## src/rtl/fp_from_int.sv

```systemverilog
// Sequential int-to-float converter: capture, one log-shifter stage per cycle,
// round-to-nearest-even, then hold the packed result until the consumer takes it.
module fp_from_int #(
  parameter int LOG_BIT = 5,
  parameter int EXP_BIT = 8,
  parameter int N_BIT   = 1 << LOG_BIT,
  parameter int MAN_BIT = N_BIT - EXP_BIT - 1,
  parameter int BIAS    = (1 << (EXP_BIT - 1)) - 1
) (
  input  logic             clk,
  input  logic             rst_n,
  input  logic             in_valid,
  output logic             in_ready,
  input  logic [N_BIT-1:0] in_int,
  input  logic             in_signed,
  output logic             out_valid,
  input  logic             out_ready,
  output logic [N_BIT-1:0] out,
  output logic             out_inexact
);

  localparam int EW   = EXP_BIT + 1;
  localparam int GPOS = N_BIT - 2 - MAN_BIT;
  // Sticky covers every bit below the guard; empty when the guard is bit 0.
  localparam logic [N_BIT-1:0] ST_MASK = {N_BIT{1'b1}} >> (N_BIT - GPOS);
  localparam logic [EW-1:0]    EXP_MAX = {1'b0, {EXP_BIT{1'b1}}};
  localparam logic [EW-1:0]    EXP_INI = EW'(BIAS + N_BIT - 1);

  localparam logic [1:0] IDLE  = 2'd0;
  localparam logic [1:0] NORM  = 2'd1;
  localparam logic [1:0] ROUND = 2'd2;
  localparam logic [1:0] DONE  = 2'd3;

  typedef struct packed {
    logic             sign;
    logic             zero;
    logic [EW-1:0]    expo;
    logic [N_BIT-1:0] mag;
  } op_t;

  logic [1:0]         state;
  logic [LOG_BIT-1:0] step;
  op_t                op, cap;

  logic [LOG_BIT:0]   s;
  logic [N_BIT-1:0]   top_mask, norm_mag;
  logic [EW-1:0]      norm_exp, exp_fin;
  logic               hit;
  logic [MAN_BIT-1:0] frac;
  logic [MAN_BIT:0]   fsum;
  logic               g, st, rnd_up;
  logic [N_BIT-1:0]   pack;
  logic               pack_inx;

  assign in_ready  = (state == IDLE);
  assign out_valid = (state == DONE);

  always_comb begin
    cap.sign = in_signed & in_int[N_BIT-1];
    cap.mag  = cap.sign ? (~in_int + 1'b1) : in_int;
    cap.zero = (in_int == '0);
    cap.expo = EXP_INI;
  end

  // Shift left by s when the top s bits are all zero.
  always_comb begin
    s        = (LOG_BIT+1)'(1) << step;
    top_mask = ~({N_BIT{1'b1}} >> s);
    hit      = |(op.mag & top_mask);
    norm_mag = hit ? op.mag  : (op.mag << s);
    norm_exp = hit ? op.expo : (op.expo - EW'(s));
  end

  always_comb begin
    frac     = op.mag[N_BIT-2 -: MAN_BIT];
    g        = op.mag[GPOS];
    st       = |(op.mag & ST_MASK);
    rnd_up   = g & (frac[0] | st);
    fsum     = {1'b0, frac} + {{MAN_BIT{1'b0}}, rnd_up};
    exp_fin  = op.expo + EW'(fsum[MAN_BIT]);
    pack     = {op.sign, exp_fin[EXP_BIT-1:0], fsum[MAN_BIT-1:0]};
    pack_inx = g | st;
    if (op.zero) begin
      pack     = '0;
      pack_inx = 1'b0;
    end else if (exp_fin >= EXP_MAX) begin
      pack     = {op.sign, {EXP_BIT{1'b1}}, {MAN_BIT{1'b0}}};
      pack_inx = 1'b1;
    end
  end

  always_ff @(posedge clk or negedge rst_n) begin
    if (!rst_n) begin
      state       <= IDLE;
      step        <= '0;
      op          <= '0;
      out         <= '0;
      out_inexact <= 1'b0;
    end else begin
      case (state)
        IDLE: if (in_valid) begin
          op    <= cap;
          step  <= LOG_BIT'(LOG_BIT - 1);
          state <= NORM;
        end
        NORM: begin
          op.mag  <= norm_mag;
          op.expo <= norm_exp;
          if (step == '0) state <= ROUND;
          else            step  <= step - LOG_BIT'(1);
        end
        ROUND: begin
          out         <= pack;
          out_inexact <= pack_inx;
          state       <= DONE;
        end
        default: if (out_ready) state <= IDLE;
      endcase
    end
  end

endmodule

```

## config.mk

```make
export PLATFORM = asap7
export DESIGN_NAME = fp_from_int
export DESIGN_NICKNAME = d
export VERILOG_FILES = /design/src/rtl/fp_from_int.sv
export SDC_FILE = /design/constraint.sdc
export NUM_CORES = 1
export LEC_CHECK = 0
export BUFFER_PORTS_ARGS = -buffer_cell BUFx2_ASAP7_75t_R
export CAP_MARGIN = 30
export CORE_ASPECT_RATIO = 1.4
export CORE_UTILIZATION = 30
export CORNER = BC
export DETAILED_ROUTE_END_ITERATION = 8
export PLACE_DENSITY = 0.57
export SYNTH_ARGS = -nofsm -noshare
export SYNTH_HDL_FRONTEND = slang
export SYNTH_SLANG_ARGS = --single-unit
```

## constraint.sdc

```tcl
# times in ps, capacitances in fF
create_clock -name clk -period 300 [get_ports clk]
set_input_delay 60 -clock clk [delete_from_list [all_inputs] [get_ports clk]]
set_output_delay 60 -clock clk [all_outputs]
set_load 2 [all_outputs]
```

==> flow_summary.ini <==
[yosys]
synth_cells = 846
yosys-top-cells-area = DFFASRHQNx1 (30%), OA21x2 (5.8%), AO21x1 (5.4%), BUFx2 (5.2%), NAND2x1 (4.6%)
synth_most_common_cell = INVx1
postSynth.topFlopCell = DFFASRHQNx1
post-synth-top-area-fraction_pct = 29.96
yosys-top-cells-count = INVx1 (84), DFFASRHQNx1 (83), BUFx2 (75), AO21x1 (65), OA21x2 (60)
synth.cell_area_sq_um = 105.0
yosys_warnings = 1
yosys.cell_types.count = 40
netlist.top_cell.by_area = DFFASRHQNx1
synth_seq_cells = 83
synth-async-reset-ratio_pct = 100.0
synth_sequential_area_ratio_pct = 29.96
avgSynthCellArea_sq_um = 0.1241

[floorplan]
floorplan.initialDensity_pct = 30.45
fp-row-count = 81
die_h_um = 24.14
number_of_top_level_pins = 72
core_area_sq_um = 344.8
dieArea_sq_um = 429.9
die_width_um = 17.81

[clock_network]
clock_tree.htree_level_count = 3
root_buffer = BUFx8
tritoncts = done
clk-insertion-delay-late_ps = 44
clock-sinks = 83
cts.hold.buffers_added = 0
cts_inserted_buffers = 9
clkSlewWorstSetupHoldPaths_ps = 12
clock_path_buffers = 2

[routing]
vias = 8953
wl_m4_um = 267
detail_route.drc_violations = 0
routed_wl_mm = 3.024
routed_wire_length_per_instance_um = 2.565
detail_route.first_pass.iterations = 4
drt.antenna.violating_nets = 0
detailedRoute.firstIterationViolations = 272
route.m3.wl_mm = 1.584
routedLengthm2_mm = 1.100
vias_per_instance = 7.594

[flow_run]
timing.max_cap.violations = 0

[placed_design]
dp.final_hpwl_mm = 2.332
place_congestion = 0.6150
dp.cells = 1153
port-buffer-count = 71

[timing]
finalHoldViolCount = 0
worst_hold_slack_ps = 34.15
maximum_clock_frequency_mhz = 3350
timing.slew.headroom_pct = 56.67
grt_setup_unrepaired = true
post-route-min-period_ps = 298.6
final_min_period_over_clock_period_pct = 99.52
setup_tns_ps = 0
timing.final.max_slew_violations = 0
worst_pin_slew_ps = 138.7
finClkSkew_ps = 3.528
setup_viol_count_final = 0

[setup_path]
setup.worst_path.class = reg2reg
critPathMaxFanout = 8
timing.critical_path.from_type = flip-flop
critPathCaptureType = flip-flop
required_ps = 329
reg2reg_depth = 7
crit_arrival_ps = 327

[finish]
num_antenna_cells = 0
finalNonFillerCells = 1179
filler_cell_count = 1753
fraction_of_final_layout_cells_with_drive_strength_greater_than_1_pct = 37.76
final_nets = 1052
synthToLayoutAreaGrowth_pct = 17.33
postLayoutCoreUtil_pct = 35.73

[grt]
grt.overflow.total = 0
busiest_layer = M3
grt_pass1_wl_mm = 4.478
grt_use_m3_pct = 18.04
grt_util_overall_pct = 8.308
number_of_global_route_vias_before_repair = 7916
grt_max_degree = 33
grtUsagem4_pct = 2.359
use_m2_pct = 17.88

[hold_path]
holdCritPathClass = in2async

[pwr]
cellLeakagePower_nw = 70.09
pwr_density_cell_nw_per_um2 = 33430
irDropWorstVdd_mv = 7.018

[status]
run_status = finished, final reports clean
[cell type report]
| cell class | instances | area [sq um] | area share, % |
|---|---|---|---|
| repair buffers | 150 | 12.50 | 10.14 |
| clock buffers | 14 | 2.362 | 1.917 |
| multi-input cells | 601 | 64.66 | 52.49 |
| tie cells | 83 | 3.630 | 2.947 |
| inverters | 84 | 3.674 | 2.982 |
| well taps | 162 | 4.724 | 3.834 |
| flip-flops and latches | 83 | 31.46 | 25.54 |
| clock inverters | 2 | 0.1895 | 0.1538 |
[through the flow]
stage	worst slack, ps	instance area, sq um	power, W
after global placement	-2.144	119.5	0.003711
after global routing	-3.486	123.2	0.004243
final	1.448	123.2	0.004119
after detailed placement	-4.275	119.5	0.003711
after CTS	0.2622	122.2	0.004080
after floorplan	-15.06	109.1	0.003177
[metal layers]
metal / vias to the layer above / share of wire (%)
M6: 0 / 0
M1: 3266 / -
M4: 54 / 8.8
M5: 0 / 2.4
M7: - / 0
M3: 557 / 52
M2: 5076 / 36
[path summary, 6_finish.rpt]
kind                       startpoint  endpoint  slack (ps)
setup / recovery              frac[2]    out[4]           1
hold / removal                  rst_n   frac[3]          34
setup reg to reg              frac[2]    out[4]           1
hold reg to reg                op[31]    op[31]          39
max in group asynchronous       rst_n  state[1]         194
min in group clk            out_ready  state[1]          35
[cell families (layout without fill, tap and decap cells)]
kind of cell    Yosys count  after routing  synth area share, %
simple gates            273            273                23.91
fa+ha+maj                 3              3               0.5832
xor+xnor                 42             42                6.429
flops                    83             83                29.96
compound gates          280            283                29.78
other cells               1             83              0.04166
buf+inv                 164            250                9.289
[flip-flops by register name, indices dropped and copies added (netlist names)]
name / flops
frac: 23
g: 1
op: 19
out: 32
out_inexact: 1
state: 2
step: 5
[layout by cell type (no fill, tap or decap), types with 19 or more instances in the layout]
cell,n
AND4x1,19
NOR2x1,25
OR4x1,23
OA21x2,63
OR3x1,50
NAND2x1,55
BUFx2,73
OR2x2,27
AO21x1,65
TIEHIx1,83
XNOR2x2,28
DFFASRHQNx1,83
AND3x1,19
AND2x2,37
OA211x2,31
INVx1,84
AO32x1,39
OAI21x1,24
BUFx3,72
AOI21x1,19
[worst max-delay path, cell delays in order (launching register included)]
cell and delay [ps]:
DFFASRHQNx1 42, OR5x1 38, OR5x1 41, OR5x2 52, OR3x2 32, OAI22x1 23
OA21x2 29, AO32x1 21
[what timing repair did]
| action | 4_1_cts | 5_1_grt |
|---|---|---|
| resized for setup | 1 | 1 |
| pin swaps | 0 | 11 |
| cloned | 1 | 2 |
| setup endpoints to repair | 24 | 17 |
| setup buffers | 0 | 7 |
[where the power goes]
group / switching (W) / internal (W) / leakage (nW)
clock network: 0.000156 / 0.000208 / 2.21
registers: 0.000152 / 0.000678 / 9.52
logic: 0.00156 / 0.00137 / 58.4
Note: power is estimated with default switching activity, not from simulation.
